[config.mk]
export PLATFORM = asap7
export DESIGN_NAME = mem_port_arbiter
export DESIGN_NICKNAME = d
export VERILOG_FILES = /design/src/rtl/mem_port_arbiter.sv
export SDC_FILE = /design/constraint.sdc
export NUM_CORES = 1
export LEC_CHECK = 0
export BUFFER_PORTS_ARGS = -buffer_cell BUFx2_ASAP7_75t_R
export CORE_ASPECT_RATIO = 2
export CORE_UTILIZATION = 56
export CORNER = TC
export DETAILED_ROUTE_END_ITERATION = 10
export PLACE_DENSITY = 0.95
export SLEW_MARGIN = 15
export SYNTH_ARGS = -nofsm -noshare
export SYNTH_HDL_FRONTEND = slang
export SYNTH_SLANG_ARGS = --single-unit
[constraint.sdc]
# times in ps, capacitances in fF
create_clock -name clk -period 420 [get_ports clk]
set_clock_uncertainty 15 [all_clocks]
set_input_delay 0 -clock clk [delete_from_list [all_inputs] [get_ports clk]]
set_output_delay 0 -clock clk [all_outputs]
set_load 1 [all_outputs]
[src/rtl/mem_port_arbiter.sv]
// Arbitrates one single-ported memory between instruction fetch and data access.
// Optional access timeout with sticky err is enabled by defining ARB_TIMEOUT_EN.
module mem_port_arbiter #(
    parameter int AW      = 32,
    parameter int DW      = 32,
    parameter int TIMEOUT = 16
) (
    input  logic          clk,
    input  logic          reset,
    input  logic          if_req,
    input  logic [AW-1:0] if_addr,
    output logic [DW-1:0] if_rdata,
    output logic          if_valid,
    input  logic          mem_read,
    input  logic          mem_write,
    input  logic [AW-1:0] d_addr,
    input  logic [DW-1:0] d_wdata,
    output logic [DW-1:0] d_rdata,
    output logic          d_valid,
    output logic          stall_if,
    output logic          stall_mem,
    output logic          m_en,
    output logic          m_we,
    output logic [AW-1:0] m_addr,
    output logic [DW-1:0] m_wdata,
    input  logic [DW-1:0] m_rdata,
    input  logic          m_ready,
    output logic          err
);

    typedef enum logic [1:0] {IDLE, I_ACC, D_ACC} state_t;

    state_t        state_q;
    logic [DW-1:0] if_rdata_q, d_rdata_q, m_wdata_q;
    logic [AW-1:0] m_addr_q;
    logic          if_valid_q, d_valid_q, m_en_q, m_we_q;
    logic          d_req, expired;

    assign d_req = mem_read | mem_write;

`ifdef ARB_TIMEOUT_EN
    localparam int CW = $clog2(TIMEOUT + 1);
    logic [CW-1:0] cnt_q;
    logic          err_q;
    // The entry cycle counts as access cycle one, so abort fires after TIMEOUT cycles.
    assign expired = (cnt_q == CW'(TIMEOUT - 1));
    assign err     = err_q;
`else
    logic unused_timeout;
    assign unused_timeout = (TIMEOUT == 0);
    assign expired        = 1'b0;
    assign err            = 1'b0;
`endif

    always_ff @(posedge clk) begin
        if (reset) begin
            state_q    <= IDLE;
            if_rdata_q <= '0;
            d_rdata_q  <= '0;
            if_valid_q <= 1'b0;
            d_valid_q  <= 1'b0;
            m_en_q     <= 1'b0;
            m_we_q     <= 1'b0;
            m_addr_q   <= '0;
            m_wdata_q  <= '0;
`ifdef ARB_TIMEOUT_EN
            cnt_q      <= '0;
            err_q      <= 1'b0;
`endif
        end else begin
            if_valid_q <= 1'b0;
            d_valid_q  <= 1'b0;
            case (state_q)
                IDLE: begin
                    // A requester whose valid is high this cycle is still showing the finished access.
                    if (d_req && !d_valid_q) begin
                        state_q   <= D_ACC;
                        m_en_q    <= 1'b1;
                        m_we_q    <= mem_write;
                        m_addr_q  <= d_addr;
                        m_wdata_q <= d_wdata;
`ifdef ARB_TIMEOUT_EN
                        cnt_q     <= '0;
`endif
                    end else if (if_req && !if_valid_q) begin
                        state_q  <= I_ACC;
                        m_en_q   <= 1'b1;
                        m_we_q   <= 1'b0;
                        m_addr_q <= if_addr;
`ifdef ARB_TIMEOUT_EN
                        cnt_q    <= '0;
`endif
                    end
                end
                I_ACC, D_ACC: begin
                    if (m_ready || expired) begin
                        state_q <= IDLE;
                        m_en_q  <= 1'b0;
                        m_we_q  <= 1'b0;
                        if (state_q == I_ACC) begin
                            if_valid_q <= 1'b1;
                            if_rdata_q <= m_ready ? m_rdata : '0;
                        end else begin
                            d_valid_q <= 1'b1;
                            if (!m_ready)
                                d_rdata_q <= '0;
                            else if (!m_we_q)
                                d_rdata_q <= m_rdata;
                        end
`ifdef ARB_TIMEOUT_EN
                        if (!m_ready)
                            err_q <= 1'b1;
                    end else begin
                        cnt_q <= cnt_q + CW'(1);
`endif
                    end
                end
                default: state_q <= IDLE;
            endcase
        end
    end

    assign if_rdata  = if_rdata_q;
    assign d_rdata   = d_rdata_q;
    assign if_valid  = if_valid_q;
    assign d_valid   = d_valid_q;
    assign m_en      = m_en_q;
    assign m_we      = m_we_q;
    assign m_addr    = m_addr_q;
    assign m_wdata   = m_wdata_q;
    assign stall_if  = if_req & ~if_valid_q;
    assign stall_mem = d_req & ~d_valid_q;

endmodule

==> run_results.csv, run 1 <==
group,metric,value,unit
status,status,"complete, no violations",
route,post_drt_wl_per_cell,2.483,um
clocking,cts_tree,"built",
placement,dp_hpwl,1660,um
floorplanning,num_io_pins,269,
placement,numPortBuffers,267,
route,drtPass1Iterations,7,
timing,finalSetupViolations,0,
synth,yosysTopAreaCellShare,39.80,%
worst_setup_path,timing.rr.start,"state_q[1]",
clocking,root_buffer,"BUFx4",
route,drc,0,
placement,dp_cells,1069,
synth,synth_cell_type_count,27,
synth,syn_nets,863,
hold_path,min_path_type,"in2reg",
synth,ys_warn_count,1,
worst_setup_path,cp-endpoint,"m_addr[3]",
synth,synthAdderAreaFrac,0.1337,%
clocking,cts_buffers,17,
worst_setup_path,cp-start-kind,"flip-flop",
worst_setup_path,crit_arrival,392,ps
worst_setup_path,path_depth,6,
finish,num_antenna_cells,0,
timing,period_needed,336.7,ps
power,p_int,0.0008998,W
clocking,htreeDepth,4,
floorplanning,coreArea,173.0,um2
synth,synthSimpleGateAreaFrac,11.11,%
power,sw_frac_of_total,28.96,%
synth,synth_comb_area_leader,"compound AO/OA/AOI/OAI gates",
clocking,clk_latency,84,ps
route,dr_wl_m4,550,um
clocking,clkTransAtPathRegs,17,ps
route,postRouteAntennaNets,0,
worst_setup_path,path_class,"reg2reg",
worst_setup_path,worst-path-max-fanout,33,
worst_setup_path,timing.critical_path.buf_inv,3,
synth,syn-cell-area,98.18,um2
synth,ys_seq_area_share,39.80,%
worst_setup_path,worstSetupEndpointType,"flip-flop",
worst_setup_path,critPathTopFamily,"buffers and inverters",
timing,worst_pin_slew,199.4,ps
finish,multiInputGateArea,44.85,um2
timing,finalSetupTns,0,ps
floorplanning,initial_core_util,56.74,%
worst_setup_path,rr_worst_depth,6,
synth,synth_flop_cell,"DFFHQNx1",
synth,synth_compound_area_share,34.27,%
worst_setup_path,max_stage_delay,57,ps
timing,worst_slack,83.34,ps
worst_setup_path,crit_slowest_cell,"DFFHQNx1",
floorplanning,die_w,11.36,um
placement,routabilityCongestion,0.5665,
power,leakage,129.4,nW
global_routing,grt_first_pass_wirelength,4512,um
timing,rsz0062_at_grt,"false",
finish,nNetsFinal,1466,
worst_setup_path,crit_required,476,ps
clocking,ctsResizeCount,0,
power,p_comb_share,31.1,%
synth,synth-async-reset-ratio,0,%
synth,synth_cells,729,
timing,slew_headroom,37.68,%
synth,post-synth-top-area-cell,"DFFHQNx1",
clocking,clk_path_buf_depth,2,
power,clkPwrFrac,32.2,%
synth,synthTopCellsByArea,"DFFHQNx1, OA211x2, AOI211x1",
worst_setup_path,crit_start,"state_q[1]",
placement,pre_cts_ws,110.5,ps
timing,hold_viol_final,0,
global_routing,grt_pass1_vias,8948,
floorplanning,die_y,20.72,um
global_routing,grt_max_degree,69,
worst_setup_path,cp_common_cell,"BUFx3",
route,num_vias,10620,
worst_setup_path,rrSetupSlack,83,ps
hold_path,holdPathStages,7,
power,seqPwrFrac,36.7,%
finish,fin_cells,1481,
global_routing,grt_overflow,0,
route,vias_per_cell,7.172,
finish,fill_cells,525,
power,p_per_area,8464,nW/um2
floorplanning,fp-row-count,69,
timing,period_share,80.16,%
worst_setup_path,reg2reg_to,"m_addr[3]",
clocking,cts.sinks,134,
finish,final_common_cell,"BUFx2",
route,drt_wl_total,3678,um
route,m3_length,1923,um
timing,final_max_slew_viol_count,0,
synth,syn_avg_cell_area,0.1347,um2
synth,synth_xor_area_share,0.1634,%
synth,synth_seq_cells,134,
finish,final_cell_mix,"BUFx2, INVx1, DFFHQNx1",
route,drt-initial-drc-count,296,
timing,fmax,2970,MHz
finish,synthToLayoutAreaGrowth,52.45,%
floorplanning,dieArea,235.5,um2
finish,drive_gt1_share,62.25,%
worst_setup_path,crit_chain,"BUFx3 > AND4x1 > BUFx3 > AO211x2 > OA211x2 > BUFx2",
power,vdd_ir_drop_max,3.869,mV
route,drt-m2-wl,986,um
power,power.switching,0.0003669,W
finish,ff_latch_area,39.07,um2
global_routing,track_usage,15.06,%
flow_run,maxCapViolations,0,
[flip-flops by register name, indices dropped and copies added (netlist names)]
signal and cells:
d_rdata 32, m_we 1, if_rdata 32, m_wdata 32, m_en 1, m_addr 32
if_valid 1, d_valid 1, state_q 2
[cells by family (layout without fill, tap and decap cells)]
group,after synthesis,in the layout
buffers and inverters,251,865
AOI/OAI and AO/OA,233,233
DFF,134,134
and+or+nand+nor,108,108
adders and majority gates,1,1
other,1,1
xor gates and xnor gates,1,1
[cell type report]
class / instances / share of cell area [%]
timing repair buffer: 666 / 32.65
inverter: 169 / 4.978
sequential: 134 / 26.11
tap: 138 / 2.688
tie: 1 / 0.02922
clock inverter: 4 / 0.2338
multi-input combinational: 343 / 29.96
clock buffer: 26 / 3.351
[worst min-delay path by stage]
stage | start | to | slack (ps)
floorplan | if_req | stall_if | 1
global placement | reset | d_rdata[8] | 23
detailed placement | reset | d_rdata[8] | 23
CTS | if_addr[20] | m_addr[20] | -48
global route | m_rdata[12] | if_rdata[12] | 2
finish | m_rdata[14] | if_rdata[14] | 3
[metal layers]
metal | global-route usage [%] | part of all wire (%)
M7 | 0 | 0
M6 | 0 | 0
M5 | 5.769 | 5.9
M4 | 7.009 | 15
M3 | 31.13 | 52
M2 | 29.58 | 27
[power by group through the flow]
stage / combinational (W) / clock, W / sequential, W
floorplan: 0.000214 / 0 / 0.000471
global placement: 0.000280 / 0 / 0.000472
detailed placement: 0.000285 / 0 / 0.000473
CTS: 0.000337 / 0.000399 / 0.000462
global route: 0.000405 / 0.000416 / 0.000466
finish: 0.000394 / 0.000408 / 0.000465
[worst reg2reg max path: stages, from the launching register on]
cell	delay, ps
DFFHQNx1	57
BUFx3	42
AND4x1	43
BUFx3	55
AO211x2	65
OA211x2	27
BUFx2	19
[synthesized netlist by cell type, types with 2 or more instances]
cell type / count
AND2x2: 3
AND4x1: 34
AND5x1: 32
AO211x2: 32
AO21x1: 33
AO32x1: 2
AOI211x1: 64
AOI21x1: 2
BUFx2: 59
BUFx3: 14
BUFx4f: 2
BUFx6f: 7
DFFHQNx1: 134
INVx1: 167
NOR2x1: 3
OA211x2: 97
OA21x2: 2
OR3x1: 33
[timing repair]
action / in CTS / in global routing
hold buffers: 221 / 161
setup buffers: 0 / 0
endpoints found under the hold margin: 133 / 63
[through the flow]
step                      hold slack, ps  util (%)  total power (W)  instance area, um2
final                              3.123     86.50         0.001267               149.7
after global routing               2.203     86.50         0.001286               149.7
after CTS                         -48.14     79.72         0.001199               137.9
after detailed placement           22.78     67.31        0.0007581               116.5
after global placement             22.77     67.31        0.0007526               116.5
after floorplan                    1.377         -        0.0006850               98.18
(Power assumes the default switching activity.)
==> run 2: changes to the inputs <==
--- a/config.mk
+++ b/config.mk
@@ -7,10 +7,10 @@
 export LEC_CHECK = 0
 export BUFFER_PORTS_ARGS = -buffer_cell BUFx2_ASAP7_75t_R
 export CORE_ASPECT_RATIO = 2
-export CORE_UTILIZATION = 56
+export CORE_UTILIZATION = 47
 export CORNER = TC
 export DETAILED_ROUTE_END_ITERATION = 10
-export PLACE_DENSITY = 0.95
+export PLACE_DENSITY = 0.89
 export SLEW_MARGIN = 15
 export SYNTH_ARGS = -nofsm -noshare
 export SYNTH_HDL_FRONTEND = slang
==> constraint.sdc (replaced) <==
# times in ps, capacitances in fF
create_clock -name clk -period 285 [get_ports clk]
set_clock_uncertainty 15 [all_clocks]
set_input_delay 0 -clock clk [delete_from_list [all_inputs] [get_ports clk]]
set_output_delay 0 -clock clk [all_outputs]
set_load 1 [all_outputs]
==> run_results.csv, run 2 (synthesis gave the netlist of run 1 again) <==
group,metric,value,unit
status,status,"complete, but fails checks",
status,violations,"negative setup slack",
clocking,clk_path_buf_depth,2,
floorplanning,fp-row-count,75,
floorplanning,num_io_pins,269,
worst_setup_path,crit_arrival,347,ps
hold_path,min_path_type,"in2reg",
clocking,htreeDepth,4,
route,drtPass1Iterations,4,
finish,synthToLayoutAreaGrowth,56.96,%
finish,num_antenna_cells,0,
worst_setup_path,cp-start-kind,"flip-flop",
route,num_vias,10580,
timing,worst_pin_slew,130.3,ps
floorplanning,initial_core_util,47.76,%
floorplanning,dieArea,274.2,um2
timing,slew_headroom,59.30,%
worst_setup_path,worst-path-max-fanout,38,
route,drc,0,
floorplanning,die_w,12.22,um
route,dr_wl_m4,387,um
finish,final_common_cell,"BUFx2",
route,postRouteAntennaNets,0,
route,m3_length,1950,um
worst_setup_path,max_stage_delay,64,ps
placement,dp_hpwl,1886,um
route,post_drt_wl_per_cell,2.358,um
worst_setup_path,timing.critical_path.buf_inv,3,
route,drt-m2-wl,989,um
clocking,clk_latency,85,ps
worst_setup_path,critPathTopFamily,"buffers and inverters",
route,vias_per_cell,6.925,
clocking,root_buffer,"BUFx4",
worst_setup_path,crit_chain,"BUFx6f > INVx1 > BUFx4 > AND5x1 > AOI211x1",
placement,numPortBuffers,267,
global_routing,grt_max_degree,67,
timing,fmax,3454,MHz
finish,nNetsFinal,1498,
global_routing,grt_overflow,0,
placement,pre_cts_ws,0.5233,ps
timing,final_max_slew_viol_count,0,
route,drt-initial-drc-count,170,
worst_setup_path,worstSetupEndpointType,"flip-flop",
placement,routabilityCongestion,0.5559,
timing,period_needed,289.5,ps
global_routing,track_usage,13.28,%
route,drt_wl_total,3601,um
power,finalPower,0.001873,W
global_routing,grt_pass1_vias,9170,
worst_setup_path,path_class,"reg2reg",
timing,hold_viol_final,0,
worst_setup_path,crit_slowest_cell,"DFFHQNx1",
finish,drive_gt1_share,63.25,%
power,vdd_ir_drop_max,6.733,mV
finish,fill_cells,747,
clocking,cts.sinks,134,
timing,rsz0062_at_grt,"true",
finish,final_cell_mix,"BUFx2, INVx1, DFFHQNx1",
global_routing,grt_first_pass_wirelength,4633,um
timing,worst_slack,-4.512,ps
floorplanning,die_y,22.44,um
clocking,cts_tree,"built",
worst_setup_path,crit_required,342,ps
flow_run,maxCapViolations,0,
clocking,cts_buffers,17,
clocking,clkTransAtPathRegs,16,ps
power,leakage,133.3,nW
timing,period_share,101.6,%
timing,finalSetupViolations,14,
floorplanning,coreArea,205.6,um2
power,p_per_area,12160,nW/um2
==> run 2: changes by cell type in the layout (fill, tap and decap cells not counted), moves of 2 or more <==
cell / delta
BUFx2: +17
BUFx6f: +10
INVx6: +3
CKINVDCx5p33: +2
INVx3: +2
==> run 2: layout make-up <==
type	instances	area, um2	area share [%]
tie	1	0.04374	0.02838
clock inverter	12	1.881	1.220
tap	150	4.374	2.838
sequential	134	39.07	25.35
inverter	169	7.450	4.834
multi-input combinational	343	44.92	29.15
clock buffer	20	4.359	2.829
timing repair buffer	698	52.01	33.75
==> run 2: through the flow <==
stage                     cell area (um2)  setup TNS (ps)  cells  hold slack, ps  util [%]
after floorplan                     98.18               0    729           1.377         -
after global placement              118.3               0   1093           13.56     57.56
after detailed placement            118.3               0   1093           15.04     57.56
after CTS                           141.1               0   1351          -50.33     68.63
after global routing                154.1          -63.74   1527         -0.6515     74.96
final                               154.1          -22.91   1527           3.247     74.96
==> run 2: path summary, 6_finish.rpt <==
path                             startpoint            to  slack [ps]  cells after the start
worst max register to register   state_q[1]    d_rdata[3]          -5                      5
worst min register to register  d_rdata[29]   d_rdata[29]          43                      1
worst min-delay path            m_rdata[23]  if_rdata[23]           3                      7
worst max-delay path             state_q[1]    d_rdata[3]          -5                      5
==> run 2: worst reg2reg max path, stage by stage (launching register included) <==
cell and delay, ps:
DFFHQNx1 64, BUFx6f 39, INVx1 31, BUFx4 55, AND5x1 57, AOI211x1 17
==> run 2: report_power, final <==
part	internal [W]	total, W	leakage (nW)	switching (W)
Sequential	0.000654	0.000682	30.1	0.0000285
Clock	0.000348	0.000618	8.16	0.000270
Combinational	0.000305	0.000573	95.1	0.000268
==> run 2: repair_timing <==
| action | in CTS | in global routing |
|---|---|---|
| hold buffers | 226 | 176 |
| resized for setup | 3 | 7 |
| setup buffers | 0 | 0 |
| hold endpoints to repair | 134 | 96 |
| setup endpoints to repair | 32 | 64 |
==> run 2: routing by layer <==
| metal | global-route usage, % | vias to the layer above | part of all wire (%) |
|---|---|---|---|
| M4 | 4.196 | 262 | 11 |
| M1 | - | 3846 | - |
| M6 | 0 | 0 | 0 |
| M5 | 6.358 | 0 | 7.6 |
| M7 | 0 | - | 0 |
| M2 | 23.38 | 5440 | 27 |
| M3 | 30.22 | 1027 | 54 |
